## config.mk

```make
export PLATFORM = ihp-sg13g2
export DESIGN_NAME = id_ex_pipe_stage
export DESIGN_NICKNAME = d
export VERILOG_FILES = /design/src/rtl/id_ex_pkg.sv /design/src/rtl/id_ex_pipe_stage_load_use_detect.sv /design/src/rtl/id_ex_pipe_stage.sv
export SDC_FILE = /design/constraint.sdc
export NUM_CORES = 1
export LEC_CHECK = 0
export BUFFER_PORTS_ARGS = -buffer_cell sg13g2_buf_2
export CAP_MARGIN = 5
export CORE_MARGIN = 35
export CORE_UTILIZATION = 48
export CTS_BUF_LIST = sg13g2_buf_16
export DETAILED_ROUTE_END_ITERATION = 12
export PLACE_DENSITY = 0.85
export REMOVE_ABC_BUFFERS = 1
export SLEW_MARGIN = 20
export SYNTH_ARGS = -nofsm -noshare
export SYNTH_HDL_FRONTEND = slang
export SYNTH_HIERARCHICAL = 1
export SYNTH_SLANG_ARGS = --single-unit
```

## constraint.sdc

```tcl
create_clock -name clock -period 1.9 [get_ports clock]
set_input_delay 0.095 -clock clock [delete_from_list [all_inputs] [get_ports clock]]
set_output_delay 0.095 -clock clock [all_outputs]
set_load 0.01 [all_outputs]
```

## src/rtl/id_ex_pkg.sv

```systemverilog
// Shared ID/EX definitions: default field widths, the stage payload layout and the bubble control value.
package id_ex_pkg;

    localparam int DATA_W  = 32;
    localparam int REG_W   = 5;
    localparam int CTRL_W  = 9;
    localparam int ALUOP_W = 2;
    localparam int CNT_W   = 16;

    typedef struct packed {
        logic [DATA_W-1:0]  r1;
        logic [DATA_W-1:0]  r2;
        logic [DATA_W-1:0]  address;
        logic [DATA_W-1:0]  pc;
        logic [CTRL_W-1:0]  ctrl;
        logic [ALUOP_W-1:0] alu_ctrl;
        logic               mem_read;
        logic [REG_W-1:0]   rd;
        logic [REG_W-1:0]   rs;
        logic [REG_W-1:0]   rt;
    } id_ex_payload_t;

    localparam logic [CTRL_W-1:0] CTRL_BUBBLE = '0;

endpackage

```

## src/rtl/id_ex_pipe_stage_load_use_detect.sv

```systemverilog
// Load-use hazard detector: a younger instruction reading the rt of a stored, still-pending load.
module load_use_detect #(
    parameter int REG_W = id_ex_pkg::REG_W
) (
    input  logic             in_valid,
    input  logic             y_valid,
    input  logic             y_mem_read,
    input  logic [REG_W-1:0] y_rt,
    input  logic [REG_W-1:0] in_rs,
    input  logic [REG_W-1:0] in_rt,
    output logic             haz
);

    // r0 is hard-wired zero, so a load targeting it never creates a dependency
    assign haz = in_valid && y_valid && y_mem_read && (y_rt != {REG_W{1'b0}})
              && ((y_rt == in_rs) || (y_rt == in_rt));

endmodule

```

## src/rtl/id_ex_pipe_stage.sv

```systemverilog
// ID/EX pipeline register with valid/ready handshake, sync flush and load-use bubble insertion.
// Optional macro ID_EX_SKID_EN adds a one-entry skid buffer that removes the out_ready -> in_ready path.
module id_ex_pipe_stage #(
    parameter int DATA_W  = id_ex_pkg::DATA_W,
    parameter int REG_W   = id_ex_pkg::REG_W,
    parameter int CTRL_W  = id_ex_pkg::CTRL_W,
    parameter int ALUOP_W = id_ex_pkg::ALUOP_W,
    parameter int CNT_W   = id_ex_pkg::CNT_W
) (
    input  logic               clock,
    input  logic               rst_n,
    input  logic               flush,
    input  logic               in_valid,
    output logic               in_ready,
    input  logic [DATA_W-1:0]  in_r1,
    input  logic [DATA_W-1:0]  in_r2,
    input  logic [DATA_W-1:0]  in_address,
    input  logic [DATA_W-1:0]  in_pc,
    input  logic [CTRL_W-1:0]  in_ctrl,
    input  logic [ALUOP_W-1:0] in_alu_ctrl,
    input  logic               in_mem_read,
    input  logic [REG_W-1:0]   in_rd,
    input  logic [REG_W-1:0]   in_rs,
    input  logic [REG_W-1:0]   in_rt,
    output logic               out_valid,
    input  logic               out_ready,
    output logic [DATA_W-1:0]  out_r1,
    output logic [DATA_W-1:0]  out_r2,
    output logic [DATA_W-1:0]  out_address,
    output logic [DATA_W-1:0]  out_pc,
    output logic [CTRL_W-1:0]  out_ctrl,
    output logic [ALUOP_W-1:0] out_alu_ctrl,
    output logic               out_mem_read,
    output logic [REG_W-1:0]   out_rd,
    output logic [REG_W-1:0]   out_rs,
    output logic [REG_W-1:0]   out_rt,
    output logic               load_use_stall,
    output logic [CNT_W-1:0]   bubble_count
);

    localparam int P_W = 4*DATA_W + CTRL_W + ALUOP_W + 1 + 3*REG_W;
    localparam int MR_BIT = 3*REG_W;
    // Bits that carry side effects: ctrl and mem_read must be zero in any invalid entry
    localparam logic [P_W-1:0] SIDE_MASK = {{(4*DATA_W){1'b0}}, {CTRL_W{1'b1}},
                                            {ALUOP_W{1'b0}}, 1'b1, {(3*REG_W){1'b0}}};
    localparam logic [CNT_W-1:0] CNT_MAX = {CNT_W{1'b1}};
    localparam logic [CNT_W-1:0] CNT_ONE = {{(CNT_W-1){1'b0}}, 1'b1};

    function automatic logic [P_W-1:0] squash(input logic [P_W-1:0] p);
        return p & ~SIDE_MASK;
    endfunction

    logic [P_W-1:0]   in_payload_s;
    logic [P_W-1:0]   out_q, out_d;
    logic             out_valid_q, out_valid_d;
    logic [CNT_W-1:0] bubble_count_q, bubble_count_d;
    logic             advance_s, haz_s, accept_s, bubble_s;
    logic             y_valid_s, y_mem_read_s;
    logic [REG_W-1:0] y_rt_s;

    assign in_payload_s = {in_r1, in_r2, in_address, in_pc, in_ctrl, in_alu_ctrl,
                           in_mem_read, in_rd, in_rs, in_rt};
    assign advance_s    = !out_valid_q || out_ready;
    assign accept_s     = in_valid && in_ready;

    load_use_detect #(.REG_W(REG_W)) u_load_use_detect (
        .in_valid   (in_valid),
        .y_valid    (y_valid_s),
        .y_mem_read (y_mem_read_s),
        .y_rt       (y_rt_s),
        .in_rs      (in_rs),
        .in_rt      (in_rt),
        .haz        (haz_s)
    );

`ifdef ID_EX_SKID_EN
    logic [P_W-1:0] skid_q, skid_d;
    logic           skid_valid_q, skid_valid_d;

    // The youngest stored entry is the skid whenever it is occupied
    assign y_valid_s    = skid_valid_q || out_valid_q;
    assign y_mem_read_s = skid_valid_q ? skid_q[MR_BIT] : out_q[MR_BIT];
    assign y_rt_s       = skid_valid_q ? skid_q[REG_W-1:0] : out_q[REG_W-1:0];
    assign in_ready     = !skid_valid_q && !haz_s && !flush;
    assign bubble_s     = haz_s && advance_s && !flush && !skid_valid_q;

    // Next-state for output and skid registers: flush, then drain skid, then accept
    always_comb begin
        out_d        = out_q;
        out_valid_d  = out_valid_q;
        skid_d       = skid_q;
        skid_valid_d = skid_valid_q;
        if (flush) begin
            out_valid_d  = 1'b0;
            out_d        = squash(out_q);
            skid_valid_d = 1'b0;
            skid_d       = squash(skid_q);
        end else if (advance_s) begin
            if (skid_valid_q) begin
                out_d        = skid_q;
                out_valid_d  = 1'b1;
                skid_valid_d = 1'b0;
                skid_d       = squash(skid_q);
            end else if (accept_s) begin
                out_d       = in_payload_s;
                out_valid_d = 1'b1;
            end else begin
                out_valid_d = 1'b0;
                out_d       = squash(out_q);
            end
        end else begin
            if (accept_s) begin
                skid_d       = in_payload_s;
                skid_valid_d = 1'b1;
            end else begin
                skid_d       = skid_q;
            end
        end
    end

    // Skid register state
    always_ff @(posedge clock or negedge rst_n) begin
        if (!rst_n) begin
            skid_q       <= {P_W{1'b0}};
            skid_valid_q <= 1'b0;
        end else begin
            skid_q       <= skid_d;
            skid_valid_q <= skid_valid_d;
        end
    end
`else
    assign y_valid_s    = out_valid_q;
    assign y_mem_read_s = out_q[MR_BIT];
    assign y_rt_s       = out_q[REG_W-1:0];
    assign in_ready     = advance_s && !haz_s && !flush;
    assign bubble_s     = haz_s && advance_s && !flush;

    // Next-state for the output register; a non-accepting advance leaves a squashed, invalid entry
    always_comb begin
        out_d       = out_q;
        out_valid_d = out_valid_q;
        if (flush) begin
            out_valid_d = 1'b0;
            out_d       = squash(out_q);
        end else if (advance_s) begin
            if (accept_s) begin
                out_d       = in_payload_s;
                out_valid_d = 1'b1;
            end else begin
                out_valid_d = 1'b0;
                out_d       = squash(out_q);
            end
        end else begin
            out_d = out_q;
        end
    end
`endif

    // Saturating bubble counter, immune to flush
    always_comb begin
        bubble_count_d = bubble_count_q;
        if (bubble_s && (bubble_count_q != CNT_MAX)) begin
            bubble_count_d = bubble_count_q + CNT_ONE;
        end else begin
            bubble_count_d = bubble_count_q;
        end
    end

    // Output register state
    always_ff @(posedge clock or negedge rst_n) begin
        if (!rst_n) begin
            out_q          <= {P_W{1'b0}};
            out_valid_q    <= 1'b0;
            bubble_count_q <= {CNT_W{1'b0}};
        end else begin
            out_q          <= out_d;
            out_valid_q    <= out_valid_d;
            bubble_count_q <= bubble_count_d;
        end
    end

    assign {out_r1, out_r2, out_address, out_pc, out_ctrl, out_alu_ctrl,
            out_mem_read, out_rd, out_rs, out_rt} = out_q;
    assign out_valid      = out_valid_q;
    assign bubble_count   = bubble_count_q;
    assign load_use_stall = haz_s;

endmodule
```

==> results of run 1 <==
[how the worst min path moves through the flow]
stage | cells after the start | from | slack [ns] | end
after floorplan | 0 | rst_n | 0.19 | bubble_count[0]
after global placement | 1 | bubble_count[12] | 0.28 | bubble_count[12]
after detailed placement | 1 | bubble_count[12] | 0.28 | bubble_count[12]
after CTS | 2 | in_rt[2] | 0.00002 | out_q[2]
after global routing | 2 | in_rs[3] | -0.0009 | out_q[8]
final | 2 | in_pc[2] | 0.01 | out_q[29]
[worst max-delay path, stage by stage (launching register included)]
cell,delay [ns]
dfrbpq_1,0.23
xor2_1,0.13
nor3_2,0.10
nand3_1,0.12
a21oi_2,0.18
nand2b_2,0.13
or4_1,0.32
nor4_2,0.24
mux2_1,0.22
[sequential cells by signal (all words and copies together) (netlist names)]
signal	flops
out_valid	1
bubble_count	16
out_q	155
[Yosys cell counts (2+ instances only)]
master	number	share of area, %
xor2_1	12	1.4
a22oi_1	11	0.95
nand2_1	6	0.35
nor4_1	5	0.43
buf_2	2	0.14
nand3_1	7	0.51
xnor2_1	6	0.69
dfrbpq_1	172	67
mux2_1	147	21
buf_1	2	0.12
buf_8	15	2.8
a21oi_1	6	0.43
inv_1	15	0.65
nor3_2	3	0.39
nor3_1	7	0.51
nand2b_1	3	0.22
nor4_2	2	0.35
nor2_1	8	0.46
nand4_1	3	0.26
[layer usage]
layer   up-vias  track usage (%)  part of all wire [%]
Metal1     2832                -                     -
Metal2     3031            28.25                    56
Metal3      238            15.12                    40
Metal4        4           0.1501                   3.8
Metal5        -                0                 0.018
[metrics by stage]
stage,std cells,hold WS [ns],instance area [µm²],setup slack (ns),setup TNS (ns)
2_1_floorplan,421,0.1920,12140,-4.253,-663.04
3_3_place_gp,816,0.2799,15670,0.2701,0
3_5_place_dp,816,0.2804,15670,0.1679,0
4_1_cts,1002,0.00002059,20000,0.1490,0
5_1_grt,1008,-0.0009231,20100,0.02648,0
6_report,1008,0.01134,20100,0.1053,0
[repair_timing]
action / 4_1_cts / 5_1_grt
endpoints found under the hold margin: 125 / 6
gates resized for setup: 0 / 1
endpoints found under the setup margin: 0 / 23
hold buffers: 125 / 6
[cell families (layout without fill, tap and decap cells)]
logic type,after synthesis,count (layout),synth area share (%)
flip-flops,172,172,67.21
multiplexers,147,147,21.27
AND/OR/NAND/NOR,50,50,4.023
buffers and inverters,35,602,3.850
AO/OA/AOI/OAI,19,19,1.560
XOR/XNOR,18,18,2.084
[where the power goes]
group | internal [µW] | switching (µW)
Combinational | 830 | 657
Clock | 3750 | 1440
Sequential | 5520 | 224
Total | 10100 | 2330
[final cells by class]
type	count	area share, %
clock buffer	49	11.06
inverter	15	0.4062
multi-input combinational	234	18.08
timing repair buffer	526	28.22
clock inverter	12	0.3249
sequential	172	41.92
==> flow_summary.yaml, run 1 <==
critical_path:
  required_ns: 2.06
  worstSetupStartpointType: "flop"
  endpoint_kind: "flop"
  path_max_fanout: 7
  timing.rr.start: "out_q[0]"
  crit_type: "flop to flop"
  r2r_setup_slack_ns: 0.11
  r2r_cells: 8
  endpoint: "bubble_count[14]"
  rr_endpoint: "bubble_count[14]"
  cp-startpoint: "out_q[0]"
  arrival_ns: 1.96
layout:
  antenna_cells: 0
  fin_util_pct: 78.51
  multi_input_area_um2: 3634
  layout_commonest_cell: "buf_2"
  final_cell_mix: "buf_2, dfrbpq_1, mux2_1"
  drive_above_1_share_pct: 40.18
  syn2layout_area_growth_pct: 60.33
  fill_cells: 800
  regArea_um2: 8426
  fin_nets: 1158
routing:
  drc: 0
  wl_metal3_mm: 17.83
  viasPerCell: 6.057
  wl_metal2_mm: 24.79
  drt_pre_antenna_iters: 4
  wl_per_cell_um: 43.98
  antenna_left: 0
  vias: 6105
  wl_metal4_mm: 1.699
  drtIter0Drc: 418
  wl_mm: 44.33
die:
  core_area_um2: 25600
  ioPinCount: 334
  placementRows: 42
  dieWidth_um: 231.6
  die_h_um: 231.6
  start_util_pct: 48.97
  die-area_um2: 53650
  tap_cells: 0
clocking:
  cts_setup_buffers: 0
  clock_path_buffers: 3
  cts.htree.levels: 5
  cts_made_buffers: 49
  root_buffer: "buf_16"
  cts_tree: "done"
  cts.sinks: 172
  clock_latency_ns: 0.29
  clk_pin_slew_ns: 0.02
sta:
  fin_crit_sh_pct: 94.46
  slew_headroom_pct: 82.91
  setup_violations: 0
  fin_crit_ns: 1.795
  hold_violations: 0
  fin_skew_ns: 0.009778
  clock.fmax_mhz: 557.2
  worst_pin_slew_ns: 0.4286
  slew_violations: 0
  rsz0062_at_grt: "no"
  drv_fanout: 1
power:
  ir_drop_mv: 10.94
  p_per_area_nw_per_um2: 618.4
  leakage_uw: 0.5921
  p_total_uw: 12430
yosys:
  synth.cell_area_um2: 12540
  syn_area_per_cell_um2: 28.43
  synth_warnings: 4
  synthCells: 441
  synth-main-ff-cell: "dfrbpq_1"
  ys_seq_elements: 172
  synth.distinct_cells: 28
  ys_seq_area_share_pct: 67.21
placed_design:
  port_buffers: 333
  hpwlAfterDp_mm: 29.28
  gp_congestion: 0.6173
run:
  cap_violations: 0
status:
  status: "finished with violations"
  violations: "max-fanout violations"
global_routing:
  grt_util_all_layers_pct: 10.53
  grt_max_degree: 17
  grt_pass1_wl_mm: 60.76
  antenna_found_initial: 0
  grt_pass1_vias: 6394
  grt-ovfl-total: 0
hold_path:
  hold_class: "input pin to flop"
No activity file was read; power rests on OpenSTA's default activity.
==> run 2: changes to the inputs <==
- BUFFER_PORTS_ARGS: -buffer_cell sg13g2_buf_2 -> unset
- CORE_UTILIZATION: 48 -> 50
- DONT_BUFFER_PORTS: unset -> 1
- PLACE_DENSITY: 0.85 -> 0.68
==> flow_summary.yaml, run 2 (synthesis results as in run 1) <==
die:
  die-area_um2: 52140
  ioPinCount: 334
  dieWidth_um: 228.4
  tap_cells: 0
  start_util_pct: 51.23
  die_h_um: 228.4
  placementRows: 41
  core_area_um2: 24470
sta:
  rsz0062_at_grt: "no"
  setup_violations: 0
  worst_pin_slew_ns: 0.7698
  clock.fmax_mhz: 585.3
  drv_fanout: 4
  fin_hold_ws_ns: -0.05915
  fin_crit_ns: 1.708
  hold_violations: 69
  slew_headroom_pct: 69.30
  fin_skew_ns: 0.01006
  fin_crit_sh_pct: 89.92
  setup_tns_ns: 0
  slew_violations: 0
layout:
  regMostFlops: "out_q"
  syn2layout_area_growth_pct: 39.26
  layout_commonest_cell: "dfrbpq_1"
  antenna_cells: 0
  fin_nets: 828
  largest_reg_flops: 155
  final_cell_mix: "dfrbpq_1, dlygate4sd3_1, mux2_1"
  drive_above_1_share_pct: 10.91
clocking:
  cts.htree.levels: 5
  root_buffer: "buf_16"
  clk_pin_slew_ns: 0.02
  clock_latency_ns: 0.29
  cts_made_buffers: 49
  cts_tree: "done"
  cts.sinks: 172
  clock_path_buffers: 3
  cts_setup_buffers: 0
status:
  status: "finished with violations"
  violations: "negative hold slack, max-fanout violations"
global_routing:
  grt_pass1_wl_mm: 45.76
  grt_util_all_layers_pct: 8.333
  grt_max_degree: 173
  grt_pass1_vias: 4665
  grt-ovfl-total: 0
  antenna_found_initial: 0
critical_path:
  rr_endpoint: "out_q[82]"
  path_max_fanout: 8
  path_cells: "nor4_1 > nand2b_1 > nand4_1 > a21oi_2 > nor4_2 > buf_8 > buf_2 > buf_1 > mux2_1"
  r2r_setup_slack_ns: 0.19
  cp_slowest_cell: "nor4_2"
  required_ns: 2.07
  timing.rr.start: "out_q[0]"
  arrival_ns: 1.87
  endpoint: "out_q[82]"
  worstSetupStartpointType: "flop"
  crit_type: "flop to flop"
  critPathMaxStageDelay_ns: 0.24
  cp-startpoint: "out_q[0]"
  endpoint_kind: "flop"
  r2r_cells: 9
routing:
  wl_mm: 36.49
  drc: 0
  wl_per_cell_um: 53.82
  antenna_left: 0
  drt_pre_antenna_iters: 4
  viasPerCell: 6.643
  vias: 4504
  drtIter0Drc: 207
placed_design:
  port_buffers: 0
  gp_congestion: 0.6243
  hpwlAfterDp_mm: 25.56
run:
  cap_violations: 0
power:
  ir_drop_mv: 4.688
  p_per_area_nw_per_um2: 682.6
  leakage_uw: 0.6581
hold_path:
  hold_class: "input pin to async pin"
## run 2: final cells by class
cell class	instances	area, µm²
clock buffers	49	2223
clock inverters	12	65.32
fillers	837	7014
inverters	15	81.65
multi-input cells	234	3634
flip-flops and latches	172	8426
repair buffers	196	3030
## run 2: worst min-delay path by stage
stage	end	from	slack (ns)
2_1_floorplan	bubble_count[0]	rst_n	0.19
3_3_place_gp	out_q[98]	in_r2[7]	0.23
3_5_place_dp	out_q[77]	in_address[18]	0.23
4_1_cts	out_q[61]	in_address[2]	-0.07
5_1_grt	out_q[132]	rst_n	-0.0007
6_report	out_q[132]	rst_n	-0.06
## run 2: where the power goes
group / switching (µW) / total (µW) / internal, µW
sequential: 487 / 6010 / 5530
clock: 1400 / 5150 / 3750
combinational: 232 / 752 / 520
total: 2120 / 11900 / 9800
## run 2: metal layers
metal | part of all wire (%) | wire length (µm) | track usage, % | vias to the layer above
Metal5 | 0 | 0 | 0 | -
Metal4 | 0.60 | 218 | 0 | 0
Metal3 | 48 | 17360 | 14.32 | 47
Metal2 | 52 | 18910 | 19.50 | 2292
Metal1 | - | - | - | 2165
## run 2: critical path: cells and delay by family (launching register included)
kind,cells,cell delay [ns]
compound gates,1,0.07
simple gates,4,0.57
buf+inv,3,0.51
flops,1,0.22
mux,1,0.22
## run 2: metrics by stage
step	setup WS, ns	util [%]	std cells	power, µW	cell area, µm²
3_3_place_gp	0.2529	51.01	455	6495	12480
3_5_place_dp	-0.07237	51.13	459	6515	12510
5_1_grt	0.1129	71.34	678	12210	17460
6_report	0.1916	71.34	678	11920	17460
4_1_cts	0.01892	67.51	625	11790	16520
2_1_floorplan	-4.253	-	421	6377	12140
## run 2: what timing repair did
item / in CTS / in global routing
gates resized for setup: 3 / 5
setup endpoints to repair: 22 / 22
hold buffers: 105 / 54
pin swaps: 1 / 1
endpoints found under the hold margin: 156 / 78
==> run 3: changes to the inputs <==
- clock period: 1.9 -> 1.8 ns (I/O delays scaled with it)
==> flow_summary.yaml, run 3 (synthesis results as in run 1) <==
status:
  status: "finished with violations"
  violations: "negative hold slack, max-fanout violations"
placed_design:
  placed_area_um2: 12510
  hpwlAfterDp_mm: 25.33
  port_buffers: 0
  gp_congestion: 0.6356
routing:
  drt_pre_antenna_iters: 4
  viasPerCell: 6.905
  antenna_left: 0
  wl_metal3_mm: 17.39
  wl_per_cell_um: 55.84
  drc: 0
  drtIter0Drc: 252
  wl_metal4_um: 869
  vias: 4668
  wl_mm: 37.75
  wl_metal2_mm: 19.48
power:
  pwr-share-clk_pct: 43.4
  p_switching_uw: 2261
  leakage_uw: 0.6616
  p_per_area_nw_per_um2: 724.7
  ir_drop_mv: 7.878
  power.internal_uw: 10340
  sw_frac_of_total_pct: 17.95
  seqPwrFrac_pct: 50.5
  p_comb_share_pct: 6.1
global_routing:
  grt_pass1_vias: 4618
  grt_pass1_wl_mm: 45.99
  grt_util_all_layers_pct: 8.436
  grt-ovfl-total: 0
  antenna_found_initial: 0
  grt_max_degree: 173
critical_path:
  arrival_ns: 1.88
  timing.rr.start: "out_q[0]"
  r2r_cells: 9
  worstSetupStartpointType: "flop"
  endpoint_kind: "flop"
  path_max_fanout: 7
  r2r_setup_slack_ns: 0.08
  rr_endpoint: "out_q[119]"
  crit_type: "flop to flop"
  required_ns: 1.96
clocking:
  cts_setup_buffers: 0
  cts.htree.levels: 5
  cts_tree: "done"
  clock_latency_ns: 0.28
  clk_pin_slew_ns: 0.02
  root_buffer: "buf_16"
  cts_made_buffers: 49
  cts.sinks: 172
  clock_path_buffers: 3
sta:
  slew_headroom_pct: 85.81
  fin_hold_ws_ns: -0.07106
  fin_crit_sh_pct: 95.45
  fin_skew_ns: 0.005601
  setup_violations: 0
  drv_fanout: 2
  clock.fmax_mhz: 582.1
  hold_violations: 72
  rsz0062_at_grt: "yes"
  worst_pin_slew_ns: 0.3559
  slew_violations: 0
  fin_crit_ns: 1.718
layout:
  fin_nets: 826
  antenna_cells: 0
  fin_util_pct: 71.03
  layout_commonest_cell: "dfrbpq_1"
  final_cell_mix: "dfrbpq_1, dlygate4sd3_1, mux2_1"
  syn2layout_area_growth_pct: 38.65
  largest_reg_flops: 155
  regMostFlops: "out_q"
  drive_above_1_share_pct: 11.39
  fin_area_um2: 17380
die:
  dieWidth_um: 228.4
  core_area_um2: 24470
  die-area_um2: 52140
  tap_cells: 0
  start_util_pct: 51.23
  ioPinCount: 334
  die_h_um: 228.4
  placementRows: 41
run:
  cap_violations: 0
hold_path:
  hold_class: "input pin to async pin"
## run 3: cell count changes in the layout (fill, tap and decap cells not counted), sizes merged
cell / previous run / this run
buf: 87 / 86
dlygate4sd3: 158 / 157
## run 3: worst max-delay path by stage
stage	slack, ns	endpoint	from	depth (start not counted)
floorplan	-4.35	out_q[0]	out_q[1]	6
global placement	0.01	out_q[136]	out_q[0]	9
detailed placement	-0.04	out_q[8]	out_q[4]	9
CTS	0.03	out_q[119]	out_q[4]	9
global route	-0.008	out_q[67]	out_q[0]	10
finish	0.08	out_q[119]	out_q[0]	9
## run 3: layer usage
metal,share of wire (%),up-vias,global-route usage [%]
Metal1,-,2162,-
Metal2,52,2393,19.67
Metal3,46,109,14.50
Metal4,2.3,4,0.07481
Metal5,0.040,-,0
## run 3: critical path: stages, from the launching register on
cell and delay [ns]:
dfrbpq_1 0.23, nor4_1 0.19, nand2b_1 0.08, nand4_1 0.07, a21oi_2 0.07, nor4_2 0.21, buf_4 0.19, buf_2 0.14
buf_1 0.20, mux2_1 0.21
## run 3: power groups by stage
| stage | clock network (µW) | registers [µW] | logic, µW |
|---|---|---|---|
| final | 5470 | 6360 | 771 |
| after global routing | 5660 | 6410 | 820 |
| after CTS | 5450 | 6340 | 655 |
| after global placement | 0 | 6370 | 490 |
| after floorplan | 0 | 6140 | 595 |
| after detailed placement | 0 | 6350 | 517 |
## run 3: layout make-up
cell class                      instances  area (µm²)
Clock buffer                           49        2223
Inverter                               15       81.65
Sequential cell                       172        8426
Timing Repair Buffer                  194        2954
Clock inverter                         12       65.32
Multi-Input combinational cell        234        3634
Fill cell                             834        7091
## run 3: what timing repair did
item,in CTS,in global routing
endpoints found under the setup margin,18,107
pin swaps,0,3
hold buffers,105,52
gates resized for setup,4,4
endpoints found under the hold margin,158,64
## run 3: through the flow
step	setup TNS, ns	hold WS [ns]	worst slack [ns]	cells	power, µW
finish	0	-0.07106	0.08197	676	12600
global route	-0.02789	-0.02456	-0.007857	676	12890
CTS	0	-0.07698	0.03150	624	12440
floorplan	-678.64	0.1870	-4.353	421	6731
detailed placement	-0.1289	0.2207	-0.04439	458	6868
global placement	0	0.2203	0.01399	458	6857
